## src/rtl/cmp_result_accumulator.sv

```systemverilog
// Frame accumulator for the 4-bit magnitude comparator: counts lg/eq/ls outcomes over
// a frame, records the first non-equal index, flags malformed results, hands back a summary.
module cmp_result_accumulator #(
  parameter int CNT_W = 8
) (
  input  logic             clk,
  input  logic             rst,
  input  logic             start,
  input  logic [CNT_W-1:0] frame_len,
  input  logic             in_valid,
  input  logic             lg,
  input  logic             eq,
  input  logic             ls,
  output logic             busy,
  output logic             done,
  input  logic             out_ack,
  output logic [CNT_W-1:0] cnt_lg,
  output logic [CNT_W-1:0] cnt_eq,
  output logic [CNT_W-1:0] cnt_ls,
  output logic [CNT_W-1:0] first_neq,
  output logic             neq_seen,
  output logic             err
);

  typedef enum logic [1:0] {S_IDLE, S_RUN, S_DONE} state_t;

  localparam logic [CNT_W-1:0] ONE = CNT_W'(1);

  state_t           r_state;
  state_t           w_next;
  logic [CNT_W-1:0] r_frame_len;
  logic [CNT_W-1:0] r_idx;
  logic             w_accept;
  logic             w_sample;
  logic             w_last;
  logic             w_oneHot;

  assign w_accept = (r_state == S_IDLE) && start;
  assign w_sample = (r_state == S_RUN) && in_valid;
  assign w_last   = w_sample && (r_idx == (r_frame_len - ONE));
  // Exactly one of three set: odd parity rules out 000/110, the AND term rules out 111.
  assign w_oneHot = (lg ^ eq ^ ls) && !(lg && eq && ls);

  always_comb begin
    w_next = r_state;
    case (r_state)
      S_IDLE:  if (start) w_next = (frame_len == '0) ? S_DONE : S_RUN;
      S_RUN:   if (w_last) w_next = S_DONE;
      S_DONE:  if (out_ack) w_next = S_IDLE;
      default: w_next = S_IDLE;
    endcase
  end

  // busy/done are registered from the next state so they line up with r_state.
  always_ff @(posedge clk or posedge rst) begin
    if (rst) begin
      r_state <= S_IDLE;
      busy    <= 1'b0;
      done    <= 1'b0;
    end else begin
      r_state <= w_next;
      busy    <= (w_next == S_RUN);
      done    <= (w_next == S_DONE);
    end
  end

  always_ff @(posedge clk or posedge rst) begin
    if (rst) begin
      r_frame_len <= '0;
      r_idx       <= '0;
      cnt_lg      <= '0;
      cnt_eq      <= '0;
      cnt_ls      <= '0;
      first_neq   <= '0;
      neq_seen    <= 1'b0;
      err         <= 1'b0;
    end else if (w_accept) begin
      r_frame_len <= frame_len;
      r_idx       <= '0;
      cnt_lg      <= '0;
      cnt_eq      <= '0;
      cnt_ls      <= '0;
      first_neq   <= '0;
      neq_seen    <= 1'b0;
      err         <= 1'b0;
    end else if (w_sample) begin
      r_idx <= r_idx + ONE;
      if (w_oneHot) begin
        if (lg) cnt_lg <= cnt_lg + ONE;
        if (eq) cnt_eq <= cnt_eq + ONE;
        if (ls) cnt_ls <= cnt_ls + ONE;
        if ((lg || ls) && !neq_seen) begin
          first_neq <= r_idx;
          neq_seen  <= 1'b1;
        end
      end else begin
        err <= 1'b1;
      end
    end
  end

endmodule

```

## config.mk

```make
export PLATFORM = ihp-sg13g2
export DESIGN_NAME = cmp_result_accumulator
export DESIGN_NICKNAME = d
export VERILOG_FILES = /design/src/rtl/cmp_result_accumulator.sv
export SDC_FILE = /design/constraint.sdc
export NUM_CORES = 1
export LEC_CHECK = 0
export BUFFER_PORTS_ARGS = -buffer_cell sg13g2_buf_2
export CORE_ASPECT_RATIO = 0.75
export CORE_MARGIN = 22
export CORE_UTILIZATION = 30
export DETAILED_ROUTE_END_ITERATION = 10
export GPL_TIMING_DRIVEN = 1
export HOLD_SLACK_MARGIN = 0.05
export PLACE_DENSITY = 0.59
export REMOVE_ABC_BUFFERS = 1
export SYNTH_ARGS = -nofsm -noshare
export SYNTH_HDL_FRONTEND = slang
export SYNTH_SLANG_ARGS = --single-unit
```

## constraint.sdc

```tcl
create_clock -name clk -period 1.7 [get_ports clk]
set_input_delay 0.085 -clock clk [delete_from_list [all_inputs] [get_ports clk]]
set_output_delay 0.085 -clock clk [all_outputs]
set_load 0.01 [all_outputs]
```

==> results of run 1 <==
==> logic make-up (layout without fill, tap and decap cells) <==
logic type | after synthesis | count (layout) | synth area share (%)
and+or+nand+nor | 120 | 120 | 23.1
AOI/OAI and AO/OA | 23 | 23 | 4.76
muxes | 8 | 8 | 3.17
xor gates and xnor gates | 36 | 36 | 11.4
buffers and inverters | 13 | 89 | 1.86
DFF | 52 | 52 | 55.7
==> where the power goes <==
| group | internal (W) | switching [W] |
|---|---|---|
| Combinational | 0.000384 | 0.000376 |
| Clock | 0.000397 | 0.000305 |
| Sequential | 0.00208 | 0.000194 |
| Total | 0.00286 | 0.000875 |
==> cell usage in the layout, fill, tap and decap left out, types with 2 or more instances in the layout <==
| cell type | Yosys | routed |
|---|---|---|
| nand2b_1 | 8 | 8 |
| a21o_1 | 2 | 2 |
| buf_4 | 0 | 2 |
| nor2b_1 | 2 | 2 |
| xor2_1 | 19 | 19 |
| nor4_2 | 3 | 3 |
| nor4_1 | 5 | 5 |
| nor3_2 | 2 | 2 |
| xnor2_1 | 17 | 17 |
| inv_1 | 6 | 10 |
| buf_8 | 0 | 9 |
| dfrbpq_1 | 52 | 52 |
| nor3_1 | 7 | 7 |
| nand3_1 | 5 | 5 |
| a21oi_1 | 4 | 4 |
| o21ai_1 | 16 | 16 |
| and3_1 | 2 | 2 |
| nand2_1 | 34 | 34 |
| mux2_1 | 8 | 8 |
| nor2_1 | 40 | 40 |
| buf_2 | 1 | 52 |
| buf_1 | 6 | 16 |
| and3_2 | 4 | 4 |
| nand4_1 | 4 | 4 |
==> flip-flops by register name, indices dropped and copies added, names as in the netlist <==
signal,cells
cnt_ls,8
neq_seen,1
r_idx,8
cnt_lg,8
done,1
first_neq,8
err,1
busy,1
cnt_eq,8
r_frame_len,8
==> worst max-delay path: stages, from the launching register on <==
cell,delay (ns)
dfrbpq_1,0.23
nand3b_1,0.18
buf_4,0.15
nor4_2,0.18
and3_2,0.21
nand3_1,0.15
or3_1,0.18
a21oi_1,0.07
==> routing by layer <==
layer,part of all wire (%),GRT usage [%],vias to the layer above
Metal1,-,-,1032
Metal2,53,10.3,840
Metal3,46,6.97,10
Metal4,0.57,0,0
Metal5,0,0,-
==> layout make-up <==
cell class | count | share of cell area, %
Clock buffer | 9 | 3.95
Timing Repair Buffer | 70 | 11.5
Sequential cell | 52 | 47.4
Clock inverter | 4 | 0.405
Multi-Input combinational cell | 187 | 36.2
Inverter | 6 | 0.608
==> through the flow <==
| stage | hold WS, ns | power [W] | setup WS (ns) | utilization (%) | cells |
|---|---|---|---|---|---|
| 2_1_floorplan | 0.181 | 0.00275 | 0.117 | - | 245 |
| 3_3_place_gp | 0.261 | 0.00305 | 0.291 | 34.2 | 315 |
| 3_5_place_dp | 0.265 | 0.00307 | 0.237 | 34.2 | 315 |
| 4_1_cts | 0.0832 | 0.00377 | 0.227 | 35.7 | 328 |
| 5_1_grt | 0.0888 | 0.00391 | 0.134 | 35.7 | 328 |
| 6_report | 0.0875 | 0.00374 | 0.235 | 35.7 | 328 |
==> how the worst max path moves through the flow <==
stage               depth (start not counted)  start  slack (ns)         to
detailed placement                          7   busy        0.24  cnt_eq[7]
CTS                                         7   busy        0.23  cnt_eq[7]
global route                                7   busy        0.13  cnt_eq[7]
global placement                            7   busy        0.29  cnt_eq[7]
finish                                      7   busy        0.24  cnt_eq[7]
floorplan                                   6   busy        0.12  cnt_eq[7]
==> flow_metrics.py, run 1 <==
metrics = {
    "global_route": {
        "grt_usage_pct": 4.21,
        "grt_pass1_wl_um": 12900,
        "grt_start_max_net_pins": 9,
        "first_global_vias": 2002,
        "antenna_found_initial": 0,
        "grt_overflow": 0,
    },
    "yosys": {
        "ys_top_cells_by_count": "dfrbpq_1, nor2_1, nand2_1",
        "ys_seq_elements": 52,
        "ys.flop_type": "dfrbpq_1",
        "synthTopCellsByArea": "dfrbpq_1, nor2_1, xor2_1, nand2_1, xnor2_1",
        "synth_top_cell_area_share_pct": 55.7,
        "yosysTopAreaCell": "dfrbpq_1",
        "synth_cell_type_count": 27,
        "synth-seq-area-share_pct": 55.7,
        "yosysMostFrequentCell": "dfrbpq_1",
        "synthCells": 252,
        "yosys_warnings": 1,
        "syn_area_mm2": 0.00458,
        "syn_avg_cell_area_um2": 18.2,
    },
    "die": {
        "row_count": 28,
        "ios": 52,
        "die_h_um": 151,
        "start_util_pct": 30.4,
        "die_x_um": 187,
        "nWellTaps": 0,
        "die_area_mm2": 0.0282,
        "coreArea_mm2": 0.0150,
    },
    "hold_path": {
        "hp-start": "frame_len[0]",
        "worstHoldEndpoint": "r_frame_len[0]",
        "min_path_cells": 3,
        "min_path_type": "in2reg",
    },
    "critical_path": {
        "reg2reg_setup_slack_ns": 0.24,
        "reg2reg_depth": 7,
        "worst-endpoint-arrival_ns": 1.51,
        "start_kind": "register",
        "r2r-start": "busy",
        "reg2reg_to": "cnt_eq[7]",
        "worst-setup-path-type": "reg2reg",
        "required_ns": 1.75,
        "cp_max_fo": 8,
        "end_kind": "register",
    },
    "drt": {
        "wl_metal4_um": 48,
        "first_pass_iters": 4,
        "wl_per_cell_um": 25.8,
        "viasPerCell": 5.74,
        "dr.first_iter.drc_count": 79,
        "drc": 0,
        "wirelength_um": 8450,
        "ant_nets": 0,
        "metal3_length_um": 3900,
        "vias": 1882,
        "metal2Wirelength_um": 4500,
    },
    "timing": {
        "grt_setup_unrepaired": "no",
        "worst_pin_slew_ns": 0.265,
        "drv_fanout": 0,
        "slew_headroom_pct": 89.5,
        "fin_crit_ns": 1.46,
        "drv_slew": 0,
        "skew_ns": 0.00395,
        "fmax_mhz": 683,
        "timing.final.crit_share_pct": 86.2,
        "tns_ns": 0,
        "finalHoldViolations": 0,
        "setup_viol": 0,
    },
    "final_layout": {
        "nFillCells": 971,
        "regArea_mm2": 0.00255,
        "area_delta_synth_final_pct": 17.4,
        "fin_nets": 342,
        "drive_above_1_share_pct": 22.0,
        "final_area_mm2": 0.00537,
        "multi_input_area_mm2": 0.00194,
        "antenna_cells": 0,
    },
    "clock_tree": {
        "cts_inserted_buffers": 9,
        "tritoncts": "done",
        "cts-root-buf": "buf_8",
        "cts.htree.levels": 3,
        "cts_max_path_buffers": 2,
        "cts_hold_buf": 0,
        "clk_latency_ns": 0.18,
        "cts_sinks": 52,
        "postCtsSetupBuffers": 0,
        "cts_resized": 0,
        "path_clk_slew_ns": 0.03,
    },
    "placed_design": {
        "io_buffers": 51,
        "gp_congestion": 0.487,
        "place_hpwl_um": 6690,
        "placed_cell_area_mm2": 0.00514,
    },
    "pwr": {
        "peakVddDrop_mv": 10.1,
        "powerDensity_mw_per_mm2": 695,
        "p_leak_nw": 629,
    },
    "flow_run": {
        "drv_cap": 0,
    },
    "status": {
        "status": "finished, final reports clean",
    },
}
(Power assumes the default switching activity.)
==> run 2, diff against run 1 <==
--- a/config.mk
+++ b/config.mk
@@ -8,11 +8,11 @@
 export BUFFER_PORTS_ARGS = -buffer_cell sg13g2_buf_2
 export CORE_ASPECT_RATIO = 0.75
 export CORE_MARGIN = 22
-export CORE_UTILIZATION = 30
+export CORE_UTILIZATION = 40
 export DETAILED_ROUTE_END_ITERATION = 10
 export GPL_TIMING_DRIVEN = 1
 export HOLD_SLACK_MARGIN = 0.05
-export PLACE_DENSITY = 0.59
+export PLACE_DENSITY = 0.72
 export REMOVE_ABC_BUFFERS = 1
 export SYNTH_ARGS = -nofsm -noshare
 export SYNTH_HDL_FRONTEND = slang
==> run 2 against run 1 <==
Wire length fell by 3.4%; worst hold slack improved by 0.033 ns; critical endpoint is now cnt_lg[7]; worst setup slack worse by 0.042 ns; sequential cell count did not move; highest routed layer unchanged; clock power down 35%; global-route usage grew 0.85 points; via count down 0.16%; combinational power about the same.
==> flow_metrics.py, run 2 (synthesis gave the netlist of run 1 again) <==
metrics = {
    "global_route": {
        "antenna_found_initial": 0,
        "grt_overflow": 0,
        "grt_usage_pct": 5.06,
        "grt_pass1_wl_um": 12700,
        "first_global_vias": 2028,
        "grt_start_max_net_pins": 9,
    },
    "die": {
        "nWellTaps": 0,
        "die_area_mm2": 0.0229,
        "ios": 52,
        "die_h_um": 137,
        "row_count": 24,
        "die_x_um": 168,
        "coreArea_mm2": 0.0112,
        "start_util_pct": 40.9,
    },
    "pwr": {
        "p_leak_nw": 385,
        "peakVddDrop_mv": 6.33,
        "powerDensity_mw_per_mm2": 643,
    },
    "clock_tree": {
        "cts_max_path_buffers": 2,
        "clk_latency_ns": 0.23,
        "path_clk_slew_ns": 0.05,
        "cts.htree.levels": 3,
        "cts_sinks": 52,
        "cts_inserted_buffers": 9,
        "tritoncts": "done",
        "cts-root-buf": "buf_4",
        "cts_resized": 0,
        "postCtsSetupBuffers": 0,
    },
    "timing": {
        "skew_ns": 0.00377,
        "drv_fanout": 0,
        "setup_viol": 0,
        "fmax_mhz": 664,
        "timing.final.crit_share_pct": 88.7,
        "fin_crit_ns": 1.51,
        "grt_setup_unrepaired": "no",
        "slew_headroom_pct": 88.2,
        "setup_slack_ns": 0.193,
        "drv_slew": 0,
        "tns_ns": 0,
        "worst_pin_slew_ns": 0.295,
        "finalHoldViolations": 0,
    },
    "final_layout": {
        "drive_above_1_share_pct": 20.5,
        "fin_nets": 351,
        "final_area_mm2": 0.00541,
        "layout_commonest_cell": "dfrbpq_1",
        "layout_common_cells": "dfrbpq_1, buf_2, nor2_1",
        "antenna_cells": 0,
        "area_delta_synth_final_pct": 18.3,
    },
    "drt": {
        "metal2Wirelength_um": 4150,
        "vias": 1879,
        "wl_per_cell_um": 24.2,
        "wl_metal4_um": 45,
        "ant_nets": 0,
        "maxUsedRoutingLayer": "Metal4",
        "wirelength_um": 8160,
        "metal3_length_um": 3970,
        "drc": 0,
        "viasPerCell": 5.58,
        "dr.first_iter.drc_count": 102,
        "first_pass_iters": 4,
    },
    "placed_design": {
        "io_buffers": 51,
        "placed_cell_area_mm2": 0.00513,
        "place_hpwl_um": 6480,
        "pre_cts_ws_ns": 0.182,
        "gp_congestion": 0.530,
    },
    "critical_path": {
        "start_kind": "register",
        "worst-setup-path-type": "reg2reg",
        "worst-endpoint-arrival_ns": 1.62,
        "end_kind": "register",
        "cp_max_fo": 7,
        "required_ns": 1.81,
    },
    "status": {
        "status": "finished, final reports clean",
    },
    "hold_path": {
        "min_path_type": "in2reg",
    },
    "flow_run": {
        "drv_cap": 0,
    },
}
-- run 2: cell count changes in the layout (fill, tap and decap cells not counted) --
cell	change
buf_8	-9
dlygate4sd3_1	+8
buf_4	+7
buf_1	+4
buf_2	-1
-- run 2: worst max-delay path: stages, from the launching register on --
cell	delay (ns)
dfrbpq_1	0.24
nand3b_1	0.21
buf_1	0.19
nor4_2	0.22
and3_2	0.21
nand4_1	0.14
xor2_1	0.13
nor2_1	0.06
-- run 2: through the flow --
stage	instances	hold slack [ns]	total power, W	util [%]
floorplan	245	0.181	0.00275	-
global placement	316	0.262	0.00303	45.8
detailed placement	316	0.261	0.00305	45.8
CTS	336	0.0554	0.00352	48.2
global route	337	0.110	0.00366	48.4
finish	337	0.120	0.00348	48.4
-- run 2: per-layer routing --
layer   vias up  track usage, %
Metal1     1050               -
Metal2      817            12.1
Metal3       12            8.59
Metal4        0               0
Metal5        -               0
-- run 2: worst paths after layout --
path,end,cells past startpoint,slack (ns),start
worst max-delay path,cnt_lg[7],7,0.19,busy
worst min-delay path,cnt_eq[0],4,0.12,lg
worst max register to register,cnt_lg[7],7,0.19,busy
worst min register to register,err,2,0.30,err
max in group asynchronous,cnt_eq[4],4,1.01,rst
min in group asynchronous,cnt_lg[1],2,0.19,rst
-- run 2: power breakdown --
group / internal (W) / switching [W]
combinational: 0.000390 / 0.000373
clock: 0.000202 / 0.000255
sequential: 0.00207 / 0.000189
-- run 2: what timing repair did --
| action | 4_1_cts | 5_1_grt |
|---|---|---|
| setup endpoints to repair | 0 | 0 |
| hold buffers | 7 | 1 |
| hold endpoints to repair | 7 | 1 |
-- run 2: cell type report --
class                   instances  area, um2
repair buffers                 79        738
inverters                       6       32.7
flip-flops and latches         52       2550
clock buffers                   9        131
fillers                       665       5780
multi-input cells             187       1940
clock inverters                 4       21.8
==> run 3, diff against run 2 <==
--- a/config.mk
+++ b/config.mk
@@ -5,6 +5,7 @@
 export SDC_FILE = /design/constraint.sdc
 export NUM_CORES = 1
 export LEC_CHECK = 0
+export ABC_AREA = 1
 export BUFFER_PORTS_ARGS = -buffer_cell sg13g2_buf_2
 export CORE_ASPECT_RATIO = 0.75
 export CORE_MARGIN = 22
==> run 3 against run 2 <==
Area after synthesis increased by 1.1%; sequential power increased by 4%; largest cell class unchanged; critical path depth decreased by 1; combinational power increased by 23%; clock power increased by 1%; highest routed layer unchanged; via count increased by 12%.
==> flow_metrics.py, run 3 <==
metrics = {
    "status": {
        "status": "finished, final reports clean",
    },
    "timing": {
        "skew_ns": 0.00509,
        "setup_slack_ns": 0.426,
        "finalHoldViolations": 0,
        "timing.final.crit_share_pct": 75.0,
        "worst_pin_slew_ns": 0.288,
        "grt_setup_unrepaired": "no",
        "drv_slew": 0,
        "slew_headroom_pct": 88.5,
        "tns_ns": 0,
        "fin_crit_ns": 1.27,
        "fmax_mhz": 785,
        "setup_viol": 0,
        "drv_fanout": 0,
    },
    "placed_design": {
        "gp_congestion": 0.507,
        "io_buffers": 51,
        "place_hpwl_um": 6800,
        "pre_cts_ws_ns": 0.409,
    },
    "pwr": {
        "p_leak_nw": 386,
        "peakVddDrop_mv": 10.2,
        "powerDensity_mw_per_mm2": 693,
    },
    "final_layout": {
        "layout_commonest_cell": "dfrbpq_1",
        "layout_common_cells": "dfrbpq_1, buf_2, inv_1",
        "antenna_cells": 0,
        "regArea_mm2": 0.00255,
        "area_delta_synth_final_pct": 17.5,
        "multi_input_area_mm2": 0.00183,
        "nFillCells": 677,
        "fin_nets": 389,
        "utilization_pct": 48.4,
        "drive_above_1_share_pct": 21.6,
    },
    "drt": {
        "ant_nets": 0,
        "dr.first_iter.drc_count": 45,
        "vias": 2109,
        "drc": 0,
        "wl_per_cell_um": 22.6,
        "viasPerCell": 5.62,
        "first_pass_iters": 4,
        "wirelength_um": 8480,
    },
    "critical_path": {
        "end_kind": "register",
        "crit_buf_inv": 2,
        "critPathSlowestCell": "nor3_1",
        "worst-endpoint-arrival_ns": 1.37,
        "cp_max_fo": 8,
        "worst-setup-path-type": "reg2reg",
        "critPathMaxStageDelay_ns": 0.23,
        "worstPathCellList": "inv_4, nor3_2, nand2_2, nor3_1, inv_1, o21ai_1",
        "cp_top_family": "simple AND/OR/NAND/NOR gates",
        "start_kind": "register",
        "required_ns": 1.80,
    },
    "die": {
        "ios": 52,
        "die_x_um": 168,
        "start_util_pct": 41.2,
        "row_count": 24,
        "die_h_um": 137,
        "nWellTaps": 0,
        "die_area_mm2": 0.0231,
        "coreArea_mm2": 0.0112,
    },
    "global_route": {
        "grt_overflow": 0,
        "grt_start_max_net_pins": 9,
        "grt_pass1_wl_um": 13300,
        "grt_usage_pct": 5.00,
        "first_global_vias": 2177,
        "antenna_found_initial": 0,
    },
    "yosys": {
        "ys_seq_elements": 52,
        "syn_avg_cell_area_um2": 15.8,
        "synth-seq-area-share_pct": 55.1,
        "yosys_warnings": 1,
        "synth_cell_type_count": 25,
        "yosysTopAreaCell": "dfrbpq_1",
        "synthTopCellsByArea": "dfrbpq_1, nand2_1, nor2_1, nor3_1, inv_1",
        "yosysMostFrequentCell": "dfrbpq_1",
        "synth_top_cell_area_share_pct": 55.1,
        "ys_top_cells_by_count": "dfrbpq_1, inv_1, nand2_1",
        "syn_area_mm2": 0.00463,
        "synthCells": 293,
        "ys.flop_type": "dfrbpq_1",
    },
    "clock_tree": {
        "cts.htree.levels": 3,
        "cts_inserted_buffers": 9,
        "clk_latency_ns": 0.24,
        "cts_max_path_buffers": 2,
        "postCtsSetupBuffers": 0,
        "path_clk_slew_ns": 0.05,
        "tritoncts": "done",
        "cts_sinks": 52,
        "cts-root-buf": "buf_4",
    },
    "flow_run": {
        "drv_cap": 0,
    },
    "hold_path": {
        "min_path_type": "in2reg",
    },
}
-- run 3: final timing paths --
check                             start        endpoint  slack, ns  cells past startpoint
min reg2reg                first_neq[1]    first_neq[1]       0.29                      2
max                                busy    first_neq[6]       0.43                      6
min in group asynchronous           rst       cnt_lg[2]       0.13                      2
min                        frame_len[7]  r_frame_len[7]       0.07                      2
max reg2reg                        busy    first_neq[6]       0.43                      6
max in group asynchronous           rst       cnt_eq[1]       1.03                      4
-- run 3: cell type report --
type	instances	share of cell area, %
Inverter	39	4.01
Clock inverter	4	0.401
Clock buffer	9	2.40
Sequential cell	52	46.9
Multi-Input combinational cell	197	33.6
Timing Repair Buffer	74	12.8
-- run 3: timing repair --
item / 4_1_cts / 5_1_grt
resized for setup: 0 / 0
setup endpoints to repair: 0 / 0
hold buffers: 7 / 0
hold endpoints to repair: 7 / 0
-- run 3: through the flow --
| stage | hold WS [ns] | cells | area (um2) | power, W |
|---|---|---|---|---|
| after global placement | 0.271 | 355 | 5170 | 0.00331 |
| after global routing | 0.0552 | 375 | 5440 | 0.00397 |
| final | 0.0689 | 375 | 5440 | 0.00376 |
| after floorplan | 0.199 | 288 | 4590 | 0.00296 |
| after detailed placement | 0.278 | 355 | 5170 | 0.00334 |
| after CTS | 0.0615 | 375 | 5440 | 0.00381 |
-- run 3: routing by layer --
metal   track usage (%)  vias up  routed length, um
Metal1                -     1154                  -
Metal2             11.9      932               4550
Metal3             8.45       23               3830
Metal4                0        0                100
Metal5                0        -                  0
-- run 3: kinds of logic after synthesis --
logic type	after synthesis	synth area share (%)
xor+xnor	9	2.82
buf+inv	44	5.49
compound gates	38	7.61
simple gates	148	28.2
flops	52	55.1
mux	2	0.784
-- run 3: power by group --
part / switching (W) / internal, W / total [W]
registers: 0.000186 / 0.00218 / 0.00236
clock network: 0.000260 / 0.000202 / 0.000463
logic: 0.000499 / 0.000438 / 0.000937
total: 0.000946 / 0.00282 / 0.00376
